This design was run with a modified .lib file in place of the original IHP SG13G2 PDK's. Gate delays, capacitances and power were changed (see the excerpt below), so these are not the results of the original IHP SG13G2. The PDK's .lef, .gds and wire RC files are unchanged.

===== src/rtl/seq_pkg.sv =====
// Shared definitions for the sequence-memory game controller.
package seq_pkg;

  localparam int         MAX_LEVEL = 16;
  localparam logic [3:0] LED_ALL   = 4'b1111;
  localparam logic [3:0] LED_OFF   = 4'b0000;

  // State encoding kept as plain constants for legacy tool flows.
  typedef logic [2:0] state_t;

  localparam state_t S_IDLE     = 3'd0;
  localparam state_t S_SHOW_ON  = 3'd1;
  localparam state_t S_SHOW_OFF = 3'd2;
  localparam state_t S_WAIT_IN  = 3'd3;
  localparam state_t S_PAUSE    = 3'd4;
  localparam state_t S_WIN      = 3'd5;
  localparam state_t S_LOSE     = 3'd6;

endpackage


===== src/rtl/seq_timer.sv =====
// Loadable down-counter. done_o pulses for one cycle when a loaded count
// has run down to zero; it stays low while the counter idles at zero.
module seq_timer #(
  parameter int W = 8
) (
  input  logic         clk,
  input  logic         rst,
  input  logic         load_i,
  input  logic [W-1:0] val_i,
  output logic         done_o
);

  logic [W-1:0] cnt_q, cnt_d;
  logic         armed_q, armed_d;

  // Next count: load wins, otherwise run down and disarm at terminal count.
  always_comb begin
    cnt_d   = cnt_q;
    armed_d = armed_q;
    if (load_i) begin
      cnt_d   = val_i;
      armed_d = 1'b1;
    end else if (cnt_q != '0) begin
      cnt_d = cnt_q - 1'b1;
    end else begin
      armed_d = 1'b0;
    end
  end

  // Counter registers.
  always_ff @(posedge clk or posedge rst) begin
    if (rst) begin
      cnt_q   <= '0;
      armed_q <= 1'b0;
    end else begin
      cnt_q   <= cnt_d;
      armed_q <= armed_d;
    end
  end

  assign done_o = armed_q && (cnt_q == '0);

endmodule


===== src/rtl/seq_ctrl.sv =====
// Sequence-memory game controller: plays back a growing LED sequence read
// from an external ROM, then checks the player's button presses against it.
// Optional feature macro: SEQ_TIMEOUT_EN (player idle limit in WAIT_IN).
//
// state    | meaning
// ---------+--------------------------------------------------
// IDLE     | after reset, waiting for start
// SHOW_ON  | LED of step idx lit for ON_CYCLES
// SHOW_OFF | dark gap of OFF_CYCLES after each lit step
// WAIT_IN  | player reproduces the sequence, led echoes presses
// PAUSE    | OFF_CYCLES pause before playing the next level
// WIN      | all 16 levels done, all LEDs on, wait for start
// LOSE     | wrong press (or timeout), LEDs off, wait for start
module seq_ctrl
  import seq_pkg::*;
#(
  parameter int ON_CYCLES      = 50,
  parameter int OFF_CYCLES     = 25,
  parameter int TIMEOUT_CYCLES = 500
) (
  input  logic       clk,
  input  logic       reset,
  input  logic       start,
  input  logic [3:0] btn,
  input  logic       btn_valid,
  output logic [3:0] rom_addr,
  input  logic [3:0] rom_data,
  output logic [3:0] led,
  output logic [4:0] level,
  output logic       player_turn,
  output logic       win,
  output logic       lose
);

  if (ON_CYCLES < 1 || OFF_CYCLES < 1 || TIMEOUT_CYCLES < 1) begin : g_bad_param
    $error("seq_ctrl: cycle parameters must be at least 1");
  end

  localparam int SHOW_MAX = (ON_CYCLES > OFF_CYCLES) ? ON_CYCLES : OFF_CYCLES;
`ifdef SEQ_TIMEOUT_EN
  localparam int CNT_MAX  = (SHOW_MAX > TIMEOUT_CYCLES) ? SHOW_MAX : TIMEOUT_CYCLES;
`else
  localparam int CNT_MAX  = SHOW_MAX;
`endif
  localparam int TW = (CNT_MAX < 2) ? 1 : $clog2(CNT_MAX);

  // Timers are loaded with N-1 on entry so a state lasts exactly N cycles.
  localparam logic [TW-1:0] ON_LOAD  = TW'(ON_CYCLES - 1);
  localparam logic [TW-1:0] OFF_LOAD = TW'(OFF_CYCLES - 1);
`ifdef SEQ_TIMEOUT_EN
  localparam logic [TW-1:0] TO_LOAD  = TW'(TIMEOUT_CYCLES - 1);
`endif

  state_t        state_q, state_d;
  logic [3:0]    idx_q, idx_d;
  logic [4:0]    level_q, level_d;
  logic [3:0]    echo_q, echo_d;
  logic          tmr_load;
  logic [TW-1:0] tmr_val;
  logic          tmr_done;
  logic          last_step;

  seq_timer #(.W(TW)) u_timer (
    .clk    (clk),
    .rst    (reset),
    .load_i (tmr_load),
    .val_i  (tmr_val),
    .done_o (tmr_done)
  );

  assign last_step = ({1'b0, idx_q} == (level_q - 5'd1));

  // Next-state, step/level bookkeeping and timer loads.
  always_comb begin
    state_d  = state_q;
    idx_d    = idx_q;
    level_d  = level_q;
    echo_d   = echo_q;
    tmr_load = 1'b0;
    tmr_val  = ON_LOAD;
    case (state_q)
      S_IDLE, S_WIN, S_LOSE: begin
        if (start) begin
          state_d  = S_SHOW_ON;
          level_d  = 5'd1;
          idx_d    = 4'd0;
          echo_d   = LED_OFF;
          tmr_load = 1'b1;
          tmr_val  = ON_LOAD;
        end
      end
      S_SHOW_ON: begin
        if (tmr_done) begin
          state_d  = S_SHOW_OFF;
          tmr_load = 1'b1;
          tmr_val  = OFF_LOAD;
        end
      end
      S_SHOW_OFF: begin
        if (tmr_done) begin
          if (last_step) begin
            state_d = S_WAIT_IN;
            idx_d   = 4'd0;
            echo_d  = LED_OFF;
`ifdef SEQ_TIMEOUT_EN
            tmr_load = 1'b1;
            tmr_val  = TO_LOAD;
`endif
          end else begin
            state_d  = S_SHOW_ON;
            idx_d    = idx_q + 4'd1;
            tmr_load = 1'b1;
            tmr_val  = ON_LOAD;
          end
        end
      end
      S_WAIT_IN: begin
        if (btn_valid) begin
          if (btn == rom_data) begin
            echo_d = btn;
            if (!last_step) begin
              idx_d = idx_q + 4'd1;
`ifdef SEQ_TIMEOUT_EN
              tmr_load = 1'b1;
              tmr_val  = TO_LOAD;
`endif
            end else if (level_q < 5'(MAX_LEVEL)) begin
              state_d  = S_PAUSE;
              level_d  = level_q + 5'd1;
              idx_d    = 4'd0;
              tmr_load = 1'b1;
              tmr_val  = OFF_LOAD;
            end else begin
              state_d = S_WIN;
            end
          end else begin
            state_d = S_LOSE;
          end
        end
`ifdef SEQ_TIMEOUT_EN
        else if (tmr_done) begin
          state_d = S_LOSE;
        end
`endif
      end
      S_PAUSE: begin
        if (tmr_done) begin
          state_d  = S_SHOW_ON;
          tmr_load = 1'b1;
          tmr_val  = ON_LOAD;
        end
      end
      default: state_d = S_IDLE;
    endcase
  end

  // State and game registers.
  always_ff @(posedge clk or posedge reset) begin
    if (reset) begin
      state_q <= S_IDLE;
      idx_q   <= 4'd0;
      level_q <= 5'd1;
      echo_q  <= LED_OFF;
    end else begin
      state_q <= state_d;
      idx_q   <= idx_d;
      level_q <= level_d;
      echo_q  <= echo_d;
    end
  end

  // LED drive decoded from the registered state.
  always_comb begin
    led = LED_OFF;
    case (state_q)
      S_SHOW_ON: led = rom_data;
      S_WAIT_IN: led = echo_q;
      S_WIN:     led = LED_ALL;
      default:   led = LED_OFF;
    endcase
  end

  assign rom_addr    = idx_q;
  assign level       = level_q;
  assign player_turn = (state_q == S_WAIT_IN);
  assign win         = (state_q == S_WIN);
  assign lose        = (state_q == S_LOSE);

endmodule


===== config.mk =====
export PLATFORM = ihp-sg13g2
export DESIGN_NAME = seq_ctrl
export DESIGN_NICKNAME = d
export VERILOG_FILES = /design/src/rtl/seq_pkg.sv /design/src/rtl/seq_timer.sv /design/src/rtl/seq_ctrl.sv
export SDC_FILE = /design/constraint.sdc
export NUM_CORES = 1
export LEC_CHECK = 0
export ABC_CLOCK_PERIOD_IN_PS = 3690
export BUFFER_PORTS_ARGS = -buffer_cell sg13g2_buf_1
export CORE_UTILIZATION = 51
export DETAILED_ROUTE_END_ITERATION = 16
export LIB_FILES = /design/modified/sg13g2_stdcell_typ_1p20V_25C.lib
export MAX_ROUTING_LAYER = Metal4
export PLACE_DENSITY = 0.72
export SLEW_MARGIN = 25
export SYNTH_ARGS = -nofsm -noshare
export SYNTH_HDL_FRONTEND = slang
export SYNTH_SLANG_ARGS = --single-unit

===== constraint.sdc =====
create_clock -name clk -period 3.69 [get_ports clk]
set_input_delay 0.738 -clock clk [delete_from_list [all_inputs] [get_ports clk]]
set_output_delay 0.738 -clock clk [all_outputs]
set_load 0.05 [all_outputs]

===== ihp-sg13g2_excerpts/config.mk =====
# Excerpt of ihp-sg13g2/config.mk
# The design's config.mk overrides what is set with ?=.
export DONT_USE_CELLS += \
sg13g2_lgcp_1 \
sg13g2_sighold \
sg13g2_slgcp_1 \
sg13g2_dfrbp_2
export MIN_ROUTING_LAYER    ?= Metal2
export MAX_ROUTING_LAYER    ?= Metal5

===== ihp-sg13g2_excerpts/tech.lef =====
# Excerpt of ihp-sg13g2/lef/sg13g2_tech.lef
LAYER Metal1
  TYPE ROUTING ;
  DIRECTION HORIZONTAL ;
  PITCH 0.42 ;
  WIDTH 0.16 ;
END Metal1
LAYER Metal2
  TYPE ROUTING ;
  DIRECTION VERTICAL ;
  PITCH 0.48 ;
  WIDTH 0.20 ;
END Metal2
LAYER Metal3
  TYPE ROUTING ;
  DIRECTION HORIZONTAL ;
  PITCH 0.42 ;
  WIDTH 0.20 ;
END Metal3
LAYER Metal4
  TYPE ROUTING ;
  DIRECTION VERTICAL ;
  PITCH 0.48 ;
  WIDTH 0.20 ;
END Metal4
LAYER Metal5
  TYPE ROUTING ;
  DIRECTION HORIZONTAL ;
  PITCH 0.42 ;
  WIDTH 0.20 ;
END Metal5
# Excerpt of ihp-sg13g2/lef/sg13g2_stdcell.lef
SITE CoreSite
  CLASS CORE ;
  SIZE 0.48 BY 3.78 ;
END CoreSite

===== ihp-sg13g2_excerpts/setRC.tcl =====
# Excerpt of ihp-sg13g2/setRC.tcl
# kohm/um and pF/um, for estimates until the routed wires are extracted.
set_layer_rc -layer Metal2 -resistance 2.53519E-03 -capacitance 1.69121E-04
set_layer_rc -layer Metal3 -resistance 1.54329E-03 -capacitance 1.82832E-04
set_layer_rc -layer Metal4 -resistance 6.31424E-04 -capacitance 1.66454E-04
set_layer_rc -layer Metal5 -resistance 6.84051E-04 -capacitance 8.57431E-05
set_wire_rc -signal -resistance 2.07259E-03 -capacitance 1.73072E-04
set_wire_rc -clock -resistance 2.48603E-03 -capacitance 1.44812E-04

===== ihp-sg13g2_excerpts/modified/cells.lib =====
/* modified .lib (not the original values) */
/* Excerpt of the modified library that the flow read. It holds, for a selection of cell families,
   the type with the most total area after synthesis of the first run. It also covers part of the
   worst setup path after synthesis of the first run. Some of that path's arcs have their delay
   table, with only the index points near the path's slews and loads. Of an arc's conditions, only
   those that set its delay on the path are kept. Further tables are examples, with their first few
   index points only. Other cells, attributes and tables are omitted. */
/* /design/modified/sg13g2_stdcell_typ_1p20V_25C.lib (modified) */
library (sg13g2_stdcell_typ_1p20V_25C) {
  delay_model : table_lookup;
  capacitive_load_unit (1,pf);
  leakage_power_unit : "1pW";
  time_unit : "1ns";
  voltage_unit : "1V";
  input_threshold_pct_fall : 50;
  input_threshold_pct_rise : 50;
  nom_voltage : 1.2;
  output_threshold_pct_fall : 50;
  output_threshold_pct_rise : 50;
  slew_lower_threshold_pct_fall : 20;
  slew_lower_threshold_pct_rise : 20;
  slew_upper_threshold_pct_fall : 80;
  slew_upper_threshold_pct_rise : 80;
  power_lut_template (POWER_7x7ds1) {
    variable_1 : input_transition_time;
    variable_2 : total_output_net_capacitance;
  }
  lu_table_template (TIMING_DELAY_7x7ds1) {
    variable_1 : input_net_transition;
    variable_2 : total_output_net_capacitance;
  }
  power_lut_template (passive_POWER_7x1ds1) {
    variable_1 : input_transition_time;
  }
  cell (sg13g2_a21o_1) {
    area : 12.7008;
    pin (X) {
      direction : "output";
      function : "((A1*A2)+B1)";
      timing () {
        related_pin : "A1";
        timing_sense : positive_unate;
        timing_type : combinational;
        when : "!B1";
        cell_rise (TIMING_DELAY_7x7ds1) {
          index_1 ("0.0966, 0.174");
          index_2 ("0.001, 0.0234");
          values ( \
            "0.152802, 0.245571", \
            "0.186108, 0.280348" \
          );
        }
      }
    }
    pin (A1) {
      direction : "input";
      capacitance : 0.00271758;
      rise_capacitance : 0.00270998;
      fall_capacitance : 0.00272519;
    }
    pin (A2) {
      direction : "input";
      capacitance : 0.00280734;
      rise_capacitance : 0.00285139;
      fall_capacitance : 0.00276328;
    }
    pin (B1) {
      direction : "input";
      capacitance : 0.00263163;
      rise_capacitance : 0.00269596;
      fall_capacitance : 0.00256731;
    }
  }
  cell (sg13g2_a21oi_1) {
    area : 9.072;
    cell_leakage_power : 45.7908;
    pin (Y) {
      direction : "output";
      function : "!((A1*A2)+B1)";
      internal_power () {
        related_pin : "B1";
        rise_power (POWER_7x7ds1) {
          index_1 ("0.0186, 0.0966, 0.174");
          index_2 ("0.001, 0.0234");
          values ( \
            "0.00209454, 0.00251245", \
            "0.00203902, 0.00228001", \
            "0.00218285, 0.00220851" \
          );
        }
      }
    }
    pin (A1) {
      direction : "input";
      capacitance : 0.00301392;
      rise_capacitance : 0.00298592;
      fall_capacitance : 0.00304192;
    }
    pin (A2) {
      direction : "input";
      capacitance : 0.00304949;
      rise_capacitance : 0.00309582;
      fall_capacitance : 0.00300316;
    }
    pin (B1) {
      direction : "input";
      capacitance : 0.00287829;
      rise_capacitance : 0.0029488;
      fall_capacitance : 0.00280779;
    }
  }
  cell (sg13g2_and2_1) {
    area : 9.072;
    cell_leakage_power : 100.455;
    pin (X) {
      direction : "output";
      function : "(A*B)";
    }
    pin (A) {
      direction : "input";
      capacitance : 0.00183064;
      rise_capacitance : 0.00183195;
      fall_capacitance : 0.00182933;
    }
    pin (B) {
      direction : "input";
      capacitance : 0.00182601;
      rise_capacitance : 0.00186444;
      fall_capacitance : 0.00178757;
    }
  }
  cell (sg13g2_and4_1) {
    area : 14.5152;
    pin (X) {
      direction : "output";
      function : "(A*B*C*D)";
      timing () {
        related_pin : "D";
        timing_sense : positive_unate;
        timing_type : combinational;
        cell_rise (TIMING_DELAY_7x7ds1) {
          index_1 ("0.0186, 0.0966, 0.174");
          index_2 ("0.001, 0.0234");
          values ( \
            "0.234644, 0.373825", \
            "0.2816, 0.421425", \
            "0.316087, 0.457669" \
          );
        }
      }
    }
    pin (A) {
      direction : "input";
      capacitance : 0.00170623;
      rise_capacitance : 0.00169661;
      fall_capacitance : 0.00171586;
    }
    pin (B) {
      direction : "input";
      capacitance : 0.00179697;
      rise_capacitance : 0.00182179;
      fall_capacitance : 0.00177214;
    }
    pin (C) {
      direction : "input";
      capacitance : 0.00179366;
      rise_capacitance : 0.00182518;
      fall_capacitance : 0.00176214;
    }
    pin (D) {
      direction : "input";
      capacitance : 0.00179939;
      rise_capacitance : 0.00183771;
      fall_capacitance : 0.00176106;
    }
  }
  cell (sg13g2_buf_8) {
    area : 23.5872;
    cell_leakage_power : 304.784;
    pin (X) {
      direction : "output";
      function : "A";
      timing () {
        related_pin : "A";
        timing_sense : positive_unate;
        timing_type : combinational;
        cell_rise (TIMING_DELAY_7x7ds1) {
          index_1 ("0.0186, 0.0966");
          index_2 ("0.001, 0.1872");
          values ( \
            "0.0748663, 0.172473", \
            "0.125529, 0.224711" \
          );
        }
      }
    }
    pin (A) {
      direction : "input";
      capacitance : 0.00642433;
      rise_capacitance : 0.00653164;
      fall_capacitance : 0.00631704;
    }
  }
  cell (sg13g2_dfrbpq_1) {
    area : 48.9888;
    cell_leakage_power : 229.732;
    pin (Q) {
      direction : "output";
      function : "IQ";
      timing () {
        related_pin : "CLK";
        timing_sense : non_unate;
        timing_type : rising_edge;
        cell_rise (TIMING_DELAY_7x7ds1) {
          index_1 ("0.0186, 0.0966");
          index_2 ("0.001, 0.0234");
          values ( \
            "0.176633, 0.250358", \
            "0.219088, 0.293463" \
          );
        }
      }
    }
    pin (CLK) {
      direction : "input";
      capacitance : 0.00288047;
      rise_capacitance : 0.00308812;
      fall_capacitance : 0.0026382;
      internal_power () {
        rise_power (passive_POWER_7x1ds1) {
          index_1 ("0.0186, 0.0966, 0.174");
          values ( \
            "0.0143608, 0.0138587, 0.013893" \
          );
        }
      }
    }
    pin (D) {
      direction : "input";
      capacitance : 0.0014764;
      rise_capacitance : 0.00146591;
      fall_capacitance : 0.00148691;
    }
    pin (RESET_B) {
      direction : "input";
      capacitance : 0.00529013;
      rise_capacitance : 0.00530045;
      fall_capacitance : 0.00528152;
    }
    ff (IQ,IQN) {
      clear : "RESET_B'";
      clocked_on : "CLK";
      next_state : "D";
    }
  }
  cell (sg13g2_inv_1) {
    area : 5.4432;
    cell_leakage_power : 42.2121;
    pin (Y) {
      direction : "output";
      function : "!(A)";
      timing () {
        related_pin : "A";
        timing_sense : negative_unate;
        timing_type : combinational;
        cell_rise (TIMING_DELAY_7x7ds1) {
          index_1 ("0.0186, 0.0966, 0.174");
          index_2 ("0.001, 0.0234, 0.039");
          values ( \
            "0.024472, 0.101027, 0.152483", \
            "0.0474017, 0.151581, 0.205087", \
            "0.0588566, 0.191626, 0.251372" \
          );
        }
      }
    }
    pin (A) {
      direction : "input";
      capacitance : 0.00229396;
      rise_capacitance : 0.00233536;
      fall_capacitance : 0.00225257;
    }
  }
  cell (sg13g2_mux2_1) {
    area : 18.144;
    cell_leakage_power : 128.096;
    pin (X) {
      direction : "output";
      function : "(!S*A0)+(S*A1)";
      timing () {
        related_pin : "S";
        timing_sense : negative_unate;
        timing_type : combinational;
        when : "(A0 * !A1)";
        cell_rise (TIMING_DELAY_7x7ds1) {
          index_1 ("0.0966, 0.174, 0.3294");
          index_2 ("0.001, 0.0234");
          values ( \
            "0.181613, 0.266215", \
            "0.206879, 0.291449", \
            "0.242741, 0.327389" \
          );
        }
      }
    }
    pin (A0) {
      direction : "input";
      capacitance : 0.002002;
      rise_capacitance : 0.00203257;
      fall_capacitance : 0.00197142;
    }
    pin (A1) {
      direction : "input";
      capacitance : 0.00207692;
      rise_capacitance : 0.00210737;
      fall_capacitance : 0.00204647;
    }
    pin (S) {
      direction : "input";
      capacitance : 0.00363622;
      rise_capacitance : 0.00366954;
      fall_capacitance : 0.0036029;
    }
  }
  cell (sg13g2_nand3_1) {
    area : 9.072;
    cell_leakage_power : 39.2332;
    pin (Y) {
      direction : "output";
      function : "!(A*B*C)";
      timing () {
        related_pin : "C";
        timing_sense : negative_unate;
        timing_type : combinational;
        cell_fall (TIMING_DELAY_7x7ds1) {
          index_1 ("0.0186, 0.0966, 0.174");
          index_2 ("0.001, 0.0234, 0.039");
          values ( \
            "0.0725819, 0.244492, 0.362513", \
            "0.105274, 0.284179, 0.402833", \
            "0.126859, 0.317732, 0.437949" \
          );
        }
      }
    }
    pin (A) {
      direction : "input";
      capacitance : 0.00264939;
      rise_capacitance : 0.00268248;
      fall_capacitance : 0.0026163;
    }
    pin (B) {
      direction : "input";
      capacitance : 0.00276873;
      rise_capacitance : 0.00286572;
      fall_capacitance : 0.00267174;
    }
    pin (C) {
      direction : "input";
      capacitance : 0.00274084;
      rise_capacitance : 0.00285223;
      fall_capacitance : 0.00262944;
    }
  }
  cell (sg13g2_nor2_1) {
    area : 7.2576;
    cell_leakage_power : 31.5109;
    pin (Y) {
      direction : "output";
      function : "!(A+B)";
      timing () {
        related_pin : "A";
        timing_sense : negative_unate;
        timing_type : combinational;
        cell_rise (TIMING_DELAY_7x7ds1) {
          index_1 ("0.0186, 0.0966, 0.174");
          index_2 ("0.001, 0.0234, 0.039");
          values ( \
            "0.0654387, 0.269751, 0.409806", \
            "0.102353, 0.318302, 0.458829", \
            "0.12241, 0.360666, 0.502985" \
          );
        }
      }
    }
    pin (A) {
      direction : "input";
      capacitance : 0.00231092;
      rise_capacitance : 0.00228926;
      fall_capacitance : 0.00233258;
    }
    pin (B) {
      direction : "input";
      capacitance : 0.00221849;
      rise_capacitance : 0.00227451;
      fall_capacitance : 0.00216246;
    }
  }
  cell (sg13g2_o21ai_1) {
    area : 9.072;
    cell_leakage_power : 45.5904;
    pin (Y) {
      direction : "output";
      function : "!((A1+A2)*B1)";
      timing () {
        related_pin : "A1";
        timing_sense : negative_unate;
        timing_type : combinational;
        cell_rise (TIMING_DELAY_7x7ds1) {
          index_1 ("0.0186, 0.0966, 0.174");
          index_2 ("0.001, 0.0234, 0.039");
          values ( \
            "0.090236, 0.301896, 0.446828", \
            "0.12872, 0.345643, 0.490957", \
            "0.153743, 0.383083, 0.528929" \
          );
        }
      }
      internal_power () {
        related_pin : "B1";
        rise_power (POWER_7x7ds1) {
          index_1 ("0.0186, 0.0966, 0.174");
          index_2 ("0.001, 0.0234, 0.039");
          values ( \
            "0.0025029, 0.00326191, 0.00325064", \
            "0.00227624, 0.00291308, 0.00297067", \
            "0.00249538, 0.00269929, 0.00290081" \
          );
        }
      }
    }
    pin (A1) {
      direction : "input";
      capacitance : 0.00316926;
      rise_capacitance : 0.00325633;
      fall_capacitance : 0.00308218;
    }
    pin (A2) {
      direction : "input";
      capacitance : 0.00314016;
      rise_capacitance : 0.00331589;
      fall_capacitance : 0.00296444;
    }
    pin (B1) {
      direction : "input";
      capacitance : 0.00301705;
      rise_capacitance : 0.00310164;
      fall_capacitance : 0.00293246;
    }
  }
  cell (sg13g2_or4_1) {
    area : 14.5152;
    cell_leakage_power : 73.2243;
    pin (X) {
      direction : "output";
      function : "(A+B+C+D)";
      timing () {
        related_pin : "A";
        timing_sense : positive_unate;
        timing_type : combinational;
        cell_rise (TIMING_DELAY_7x7ds1) {
          index_1 ("0.0186, 0.0966, 0.174");
          index_2 ("0.001, 0.0234, 0.039");
          values ( \
            "0.0668745, 0.135819, 0.179562", \
            "0.109524, 0.178317, 0.222075", \
            "0.138995, 0.209011, 0.252609" \
          );
        }
      }
    }
    pin (A) {
      direction : "input";
      capacitance : 0.00238082;
      rise_capacitance : 0.00239294;
      fall_capacitance : 0.00236871;
    }
    pin (B) {
      direction : "input";
      capacitance : 0.00229738;
      rise_capacitance : 0.00232967;
      fall_capacitance : 0.0022651;
    }
    pin (C) {
      direction : "input";
      capacitance : 0.00226724;
      rise_capacitance : 0.00231414;
      fall_capacitance : 0.00222035;
    }
    pin (D) {
      direction : "input";
      capacitance : 0.00219171;
      rise_capacitance : 0.00228764;
      fall_capacitance : 0.00209577;
    }
  }
  cell (sg13g2_xnor2_1) {
    area : 14.5152;
    cell_leakage_power : 111.017;
    pin (Y) {
      direction : "output";
      function : "!(A^B)";
      timing () {
        related_pin : "A";
        timing_sense : positive_unate;
        timing_type : combinational;
        when : "B";
        cell_rise (TIMING_DELAY_7x7ds1) {
          index_1 ("0.0186, 0.0966");
          index_2 ("0.001, 0.0234, 0.039");
          values ( \
            "0.0729248, 0.140903, 0.184162", \
            "0.10391, 0.172873, 0.216345" \
          );
        }
      }
    }
    pin (A) {
      direction : "input";
      capacitance : 0.00404769;
      rise_capacitance : 0.00407159;
      fall_capacitance : 0.00402379;
    }
    pin (B) {
      direction : "input";
      capacitance : 0.00366358;
      rise_capacitance : 0.00367892;
      fall_capacitance : 0.00364825;
    }
  }
}

The following results are with the modified .lib, not the original.
* Yosys cells after proc, flatten, opt, wreduce, memory -nomap -nowiden
Index checks and enable logic that the tools add are counted.
Operators by class: add/sub/neg operators 4, multipliers 0, div/mod/pow operators 0, $lt $le $gt $ge 1, eq/ne operators 20, shift-type cells 0, muxes and demuxes 49, bitwise gates (word level) 0, reduce and logical (&&, ||, !) cells 13
Operator list (number):
- $mux 4 | 11
- $mux 6 | 7
- $pmux 4 s3 | 3
- $mux 5 | 5
- $reduce_and 6->1 | 4
- $mux 3 | 7
- $pmux 3 s5 | 1
- $ne 2x2->1 const B | 7
- $pmux 6 s2 | 1
- $mux 1 | 11
- $pmux 5 s2 | 1
- $eq 3x3->1 const B | 3
- $eq 3x2->1 const B | 2
- $logic_not 6->1 | 1
- $ne 2x1->1 const B | 3
- $reduce_bool 6->1 | 1
- $sub 6x1->6 const B | 1
- $add 5x1->5 const B | 1
- $eq 4x5->1 | 1
- $lt 5x5->1 const B | 1
- $sub 5x1->5 const B | 1
- $add 4x1->4 const B | 1
- $eq 4x4->1 | 1
- $pmux 1 s4 | 1
- 10 further kinds | 11
Storage, ports and cells: flip-flop bits (word level) 23, bits in latches 0, memory bits (writable) 0, memory bits (read-only) 0, output and inout port bits 16, word-level logic and storage cells 93, memories kept 0

* Logic depth before layout (Yosys ltp)
Gate-level depths: netlist of the first run.
depth in word-level cells 7, mapped depth 9

* By module
A second synthesis of the first run with hierarchy kept.
Second synthesis, totals: cells, all modules 213, area total of the unflattened synthesis 3000.6 um^2
Modules (own cells, without submodules):
- seq_ctrl | instances 1, cells each 177, area an instance 2298.5 um^2
- seq_timer | instances 1, cells each 36, area an instance 702.2 um^2

* Worst setup path after synthesis of the first run
Ideal clock, no wire load.
kind input to register, start input port rom_data[1], end register level_q[3] (netlist: level[3]), setup time 0.136 ns, data arrival time 1.964 ns, data required time 3.554 ns, slack 1.590 ns, cell stages on the path 6, path buffers 0, path through xnor2_1 > and4_1 > a21o_1 > and4_1 > nand3_1 > mux2_1
On the way: cells in the longest elaborated chain, start to end 3
Ends and longest elaborated chain:
- start, declared | RTL line seq_ctrl.sv:27 | input logic [3:0] rom_data,
- $eq 4x4->1 | RTL line seq_ctrl.sv:119 | if (btn == rom_data) begin
- $ne 2x1->1 (no line)
- $reduce_and 6->1 (no line)
- end signal, assigned | RTL line seq_ctrl.sv:167 | level_q <= level_d;
- end, declared | RTL line seq_ctrl.sv:56 | logic [4:0] level_q, level_d;
No other way between the ends. A chain may end at the register's enable or synchronous reset.

* Worst setup path in the final report of the first run
start register state_q[1], end output port led[1]
On the way: cells in the longest elaborated chain, start to end 2, elaborated cells on any way between the ends 4
Ends and longest elaborated chain:
- start, declared | RTL line seq_ctrl.sv:54 | state_t state_q, state_d;
- start signal, assigned | RTL line seq_ctrl.sv:165 | state_q <= state_d;
- $eq 3x3->1, or another cell as far along | RTL line seq_ctrl.sv:175 | case (state_q)
- $pmux 4 s3 * | RTL line seq_ctrl.sv:175
- end, declared | RTL line seq_ctrl.sv:28 | output logic [3:0] led,
Mark *: on every way between the ends. The rest lies on a longest branch, timed or not.

* The excerpt's cells in the synthesized netlist of the first run
Cells by type:
- dfrbpq_1 | number 23, area of all instances 1126.7 um^2
- o21ai_1 | number 32, area of all instances 290.3 um^2
- a21oi_1 | number 17, area of all instances 154.2 um^2
- nor2_1 | number 19, area of all instances 137.9 um^2
- nand3_1 | number 13, area of all instances 117.9 um^2
- and2_1 | number 10, area of all instances 90.7 um^2
- a21o_1 | number 7, area of all instances 88.9 um^2
- inv_1 | number 16, area of all instances 87.1 um^2
- xnor2_1 | number 6, area of all instances 87.1 um^2
- buf_8 | number 3, area of all instances 70.8 um^2
- mux2_1 | number 3, area of all instances 54.4 um^2
- and4_1 | number 3, area of all instances 43.5 um^2
- or4_1 | number 2, area of all instances 29.0 um^2
- other types (21) | number 91, area of all instances 950.5 um^2
- total | number 245, area of all instances 3329.2 um^2

* Slew, load and delay along the worst setup path after synthesis of the first run
Ideal clock, no wire load.
Launch: kind input to register, input arrival 0.7380 ns
Arc by arc:
- xnor2_1 | timing arc A -> Y, transitions rise -> rise, input slew 0.0000 ns, load capacitance 0.0047 pF, cell delay 0.0768 ns
- and4_1 | timing arc D -> X, transitions rise -> rise, input slew 0.0675 ns, load capacitance 0.0101 pF, cell delay 0.3206 ns
- a21o_1 | timing arc A1 -> X, transitions rise -> rise, input slew 0.1110 ns, load capacitance 0.0037 pF, cell delay 0.1702 ns
- and4_1 | timing arc D -> X, transitions rise -> rise, input slew 0.0465 ns, load capacitance 0.0088 pF, cell delay 0.3001 ns
- nand3_1 | timing arc C -> Y, transitions rise -> fall, input slew 0.1129 ns, load capacitance 0.0067 pF, cell delay 0.1559 ns
- mux2_1 | timing arc S -> X, transitions fall -> rise, input slew 0.1565 ns, load capacitance 0.0015 pF, cell delay 0.2029 ns
At the end point: data arrival time 1.9644 ns, data required time 3.5542 ns, slack 1.5898 ns

The following results are with the modified .lib, not the original.
==> results.cfg, run 1 <==
[outcome]
run_status = complete, no violations

[sta]
rsz0062_at_grt = no
fin_crit_sh = 0.660
report.final.slew_viol_count = 0
fmax_mhz = 411
final.setup.tns_ns = 0
final_period_minus_worst_setup_slack_ns = 2.44
final.setup_skew_ns = 0.00418
drv_fanout = 0
setup_viol = 0
tightest_slew_ns = 0.453
slew_headroom = 0.819
timing.final.hold_violations = 0

[cells_and_area]
diodes = 0
layout-drive-gt1-share = 0.0542
fin_area_sq_um = 3530
postLayoutCoreUtil = 0.555
finish.net_count = 290
area_growth_syn_to_layout_pct = 5.99

[power_and_ir_drop]
combinational_group_share_of_total_power = 0.488
cellLeakagePower_nw = 116
proportion_of_power_drawn_by_flip_flops_and_latches = 0.438
design_power_total_mw = 1.52
cell_internal_pwr_mw = 0.939
worst_vdd_drop_mv = 3.77
power.share.clock = 0.074
power.share.switching = 0.382
p_sw_mw = 0.581
power_per_cell_area_nw_per_um2 = 431

[hold_path]
hold_path.class = flip-flop to flip-flop
number_of_cells_on_the_worst_hold_path = 2
timing.hold.worst_endpoint = echo_q[2]
hold_start = echo_q[2]

[worst_setup_path]
setup.worst_path.class = flip-flop to output port
required_ns = 2.95
ff2ff_path_depth = 6
rrSetupSlack_ns = 1.42
worstSetupEndpointType = output port
path_max_fanout = 8
startpoint_type_of_the_worst_setup_path = flip-flop
capturing_point_of_the_worst_reg2reg_path = echo_q[1]
worst_ep_arrival_time_ns = 1.70
critical_path.reg2reg.startpoint = u_timer.cnt_q[1]

[synth]
most_used_flip_flop_cell_after_synthesis = dfrbpq_1
synth.yosys.seq_area_share = 0.338
synth_top_area_frac = 0.338
postSynthRegisterBits = 23
mapped_cell_area_sq_um = 3330
synth_area_leader_cell = dfrbpq_1
cells_after_synth = 245
synth.avg_cell_area_sq_um = 13.6
postSynthNetCount = 257
synthTopCellsByCount = 32 x o21ai_1, 23 x dfrbpq_1, 19 x nor2_1
synthMostInstantiatedCell = o21ai_1
synth_area_leaders = dfrbpq_1 34%, o21ai_1 8.7%, a21oi_1 4.6%
synthDistinctLibCells = 34
yosysWarnings = 1

[floorplan]
tap_cells = 0
starting_density_of_the_core = 0.523
die_width_microns = 116
design.portCount = 28
fp.dieH_microns = 116
floorplan.die_area_sq_um = 13400
fp.coreArea_sq_um = 6360
core.rowCount = 21

[route]
detail_route.drc_violations = 0
via_count = 1804
drt_first_iter_violations = 134
wire_per_inst_microns = 23.3
first_pass_iters = 4
route.antenna.remaining_nets = 0
drt-vias-per-instance = 6.51
post_detailed_routing_wire_length_mm = 6.46

[clocking]
post_cts_resize_count = 0
post-cts-setup-buffers = 0
clock_input_transition_at_the_sequential_cells_of_the_worst_setup_and_hold_paths_ns = 0.06
cts-buffers-inserted = 5
cts_root_buf = buf_4
cts_htree_levels = 2
cts_max_path_buffers = 2
cts_sinks = 23
tritoncts = done
cts_hold_repair.buffers = 0
worstSkewPairLatency_ns = 0.26

[run]
maxCapViolations = 0

[placed_design]
place.port_buffers = 27
dpl_cell_area_sq_um = 3440
gpl_wtd_cong = 0.602
dpl.hpwl_mm = 5.09

[global_routing]
grt_start_max_net_pins = 9
first_global_vias = 1882
grt_overflow_total = 0
gr-usage-all-layers = 0.0974
grt_first_pass_wirelength_mm = 11.1
antenna_found_initial = 0
==> how the worst max path moves through the flow <==
stage	startpoint	endpoint	slack (ns)	cells after the start
final	state_q[1]	led[1]	1.25	5
after global routing	state_q[1]	led[2]	1.12	5
after CTS	state_q[1]	led[1]	1.23	5
after detailed placement	start	u_timer.cnt_q[0]	1.16	8
after global placement	start	level[3]	1.25	8
after floorplan	rom_data[1]	level[3]	1.59	6
==> stage by stage <==
stage / hold slack (ns) / instances / setup WS, ns
detailed placement: 0.351 / 271 / 1.16
floorplan: 0.328 / 245 / 1.59
finish: 0.366 / 277 / 1.25
global route: 0.390 / 277 / 1.12
CTS: 0.371 / 277 / 1.23
global placement: 0.342 / 271 / 1.25
==> routing by layer <==
metal,track usage,routed length (microns)
Metal4,0,105
Metal2,0.182,3460
Metal5,-,0
Metal3,0.107,2890
==> area by class of cell <==
class / instances / area [sq um]
timing repair buffer: 40 / 290
sequential: 23 / 1130
inverter: 18 / 102
clock buffer: 6 / 87.1
fill: 381 / 2830
multi-input combinational: 190 / 1920
==> flip-flops by register name (all words and copies together) (netlist names) <==
name	count
rom_addr	4
level	5
u_timer.cnt_q	6
echo_q	4
u_timer.armed_q	1
state_q	3
==> worst max-delay path: stages, from the launching register on <==
cell,delay (ns)
dfrbpq_1,0.31
inv_2,0.12
nor2_1,0.41
nand2_1,0.17
a21oi_1,0.11
buf_1,0.31
==> placed cells by master (no fill, tap or decap), types with 9 or more instances in the layout <==
cell type and instances:
nand2_1 12, nor2b_1 10, a21oi_1 17, nand4_1 9
o21ai_1 32, dfrbpq_1 23, inv_1 16, buf_1 40
nor2_1 19, nand3_1 13, and2_1 10
==> cell families after synthesis <==
logic type / after synthesis / share of synthesized area
AOI/OAI and AO/OA: 68 / 0.205
muxes: 3 / 0.0164
and+or+nand+nor: 110 / 0.317
xor gates and xnor gates: 9 / 0.0392
buffers and inverters: 32 / 0.0839
DFF: 23 / 0.338
==> power by group through the flow <==
stage,combinational (mW),clock [mW],sequential (mW)
detailed placement,0.735,0,0.675
global placement,0.731,0,0.673
global route,0.825,0.126,0.677
floorplan,0.616,0,0.675
finish,0.742,0.113,0.666
CTS,0.739,0.116,0.666
No activity file was read; power rests on OpenSTA's default activity.
==> inputs of run 2 (changes only) <==
- ABC_CLOCK_PERIOD_IN_PS: 3690 -> 2050
- PLACE_DENSITY: 0.72 -> 0.75
- clock period: 3.69 -> 2.05 ns (I/O delays scaled with it)
The following results are with the modified .lib, not the original.
==> run 2 against run 1 <==
  * Clock power increased by 81%
  * First-iteration DRC count increased by 11%
  * Cell count increased by 5.1%
  * Wire length up 1.1%
  * Non-clock buffer count rose by 14
  * Cell area up 3.5%
  * Sequential share of layout area down 1.1 points
  * Register-to-register slack worse by 1.3 ns
  * Total power increased by 85%
  * Clock skew increased by 0.0084 ns
  * Core utilization grew 1.9 points
  * Highest routed layer unchanged
==> results.cfg, run 2 (synthesized netlist as in run 1, its figures left out) <==
[outcome]
run_status = complete, no violations

[sta]
final.setup.worst_slack_ns = 0.122
final_period_minus_worst_setup_slack_ns = 1.93
final.setup.tns_ns = 0
fin_crit_sh = 0.941
setup_viol = 0
tightest_slew_ns = 0.303
drv_fanout = 0
rsz0062_at_grt = no
timing.final.hold_violations = 0
slew_headroom = 0.879
final.setup_skew_ns = 0.0126
fmax_mhz = 519
report.final.slew_viol_count = 0

[cells_and_area]
filler_cell_count = 374
multi_input_area_sq_um = 1940
commonest_non_fill_non_tap_cell_in_the_layout = buf_1
sequential_cell_area_sq_um = 1130
finish.net_count = 304
most-common-layout-cells = 51 x buf_1, 32 x o21ai_1, 23 x dfrbpq_1, 18 x nor2_1, 16 x inv_1
layout-drive-gt1-share = 0.0825
diodes = 0
max_flop_register = u_timer.cnt_q
finalNonFillerCells = 291
area_growth_syn_to_layout_pct = 9.70
largest_reg_flops = 6

[route]
first_pass_iters = 4
post_detailed_routing_wire_length_mm = 6.53
drt_first_iter_violations = 149
drt-vias-per-instance = 6.31
via_count = 1836
route.antenna.remaining_nets = 0
wire_per_inst_microns = 22.4
detail_route.drc_violations = 0

[worst_setup_path]
critical_path_source = state_q[2]
critical_path.reg2reg.startpoint = u_timer.cnt_q[1]
startpoint_type_of_the_worst_setup_path = flip-flop
path_max_fanout = 7
worstSetupEndpointType = output port
setup.worst_path.class = flip-flop to output port
required_ns = 1.64
worst_ep_arrival_time_ns = 1.52

[global_routing]
grt_start_max_net_pins = 9
grt_overflow_total = 0
global_routing_s_busiest_layer = Metal2
grt.metal3_usage = 0.103
grt_first_pass_wirelength_mm = 11.1
metal2_usage = 0.192
first_global_vias = 1871
gr-usage-all-layers = 0.0990
antenna_found_initial = 0
grt_use_metal4 = 0

[power_and_ir_drop]
cellLeakagePower_nw = 110
power_per_cell_area_nw_per_um2 = 770
design_power_total_mw = 2.81
worst_vdd_drop_mv = 10.1

[floorplan]
floorplan.die_area_sq_um = 13400
tap_cells = 0
design.portCount = 28
die_width_microns = 116
fp.coreArea_sq_um = 6360
starting_density_of_the_core = 0.523
core.rowCount = 21
fp.dieH_microns = 116

[clocking]
worstSkewPairLatency_ns = 0.26
cts_root_buf = buf_4
cts-buffers-inserted = 5
clock_input_transition_at_the_sequential_cells_of_the_worst_setup_and_hold_paths_ns = 0.06
cts_htree_levels = 2
post-cts-setup-buffers = 0
cts_sinks = 23
cts_max_path_buffers = 2
tritoncts = done

[hold_path]
hold_path.class = flip-flop to flip-flop
hold_start = echo_q[0]

[placed_design]
dp_worst_setup_slack_ns = 0.0481
dpl.hpwl_mm = 5.31
place.port_buffers = 27
place.detailed.instances = 285
gpl_wtd_cong = 0.597

[run]
maxCapViolations = 0
-- run 2: path summary, 6_finish.rpt --
kind                       cells after the start               end  slack [ns]
setup / recovery                               5            led[2]        0.12
hold / removal                                 2         echo_q[0]        0.36
setup reg to reg                               6         echo_q[1]        0.14
hold reg to reg                                2         echo_q[0]        0.36
max in group asynchronous                      3  u_timer.cnt_q[0]        1.18
min in group asynchronous                      2          level[2]        0.45
-- run 2: through the flow --
stage	hold slack, ns	area [sq um]	util
final	0.365	3650	0.574
after floorplan	0.328	3330	-
after detailed placement	0.344	3540	0.557
after global placement	0.343	3540	0.557
after CTS	0.364	3630	0.571
after global routing	0.370	3650	0.574
-- run 2: cell type report --
type	count	area share
multi-input cells	190	0.531
flip-flops and latches	23	0.308
repair buffers	54	0.109
inverters	18	0.0278
clock buffers	6	0.0238
-- run 2: repair_timing --
item / CTS / global route
resized for setup: 0 / 9
hold buffers: 0 / 0
setup endpoints to repair: 0 / 16
-- run 2: critical path, cell delays in order (launching register included) --
cell and delay (ns):
dfrbpq_1 0.29, buf_1 0.22, buf_1 0.21, o21ai_1 0.13
a21oi_1 0.11, buf_1 0.30
-- run 2: layer usage --
layer   vias to the layer above  wire length [microns]
Metal5                        -                      0
Metal4                        0                    247
Metal3                       43                   2770
Metal2                      816                   3510
Metal1                      977                      -
-- run 2: power breakdown --
group          internal [mW]  switching (mW)
sequential              1.10          0.0968
combinational          0.536           0.880
clock                  0.108          0.0953
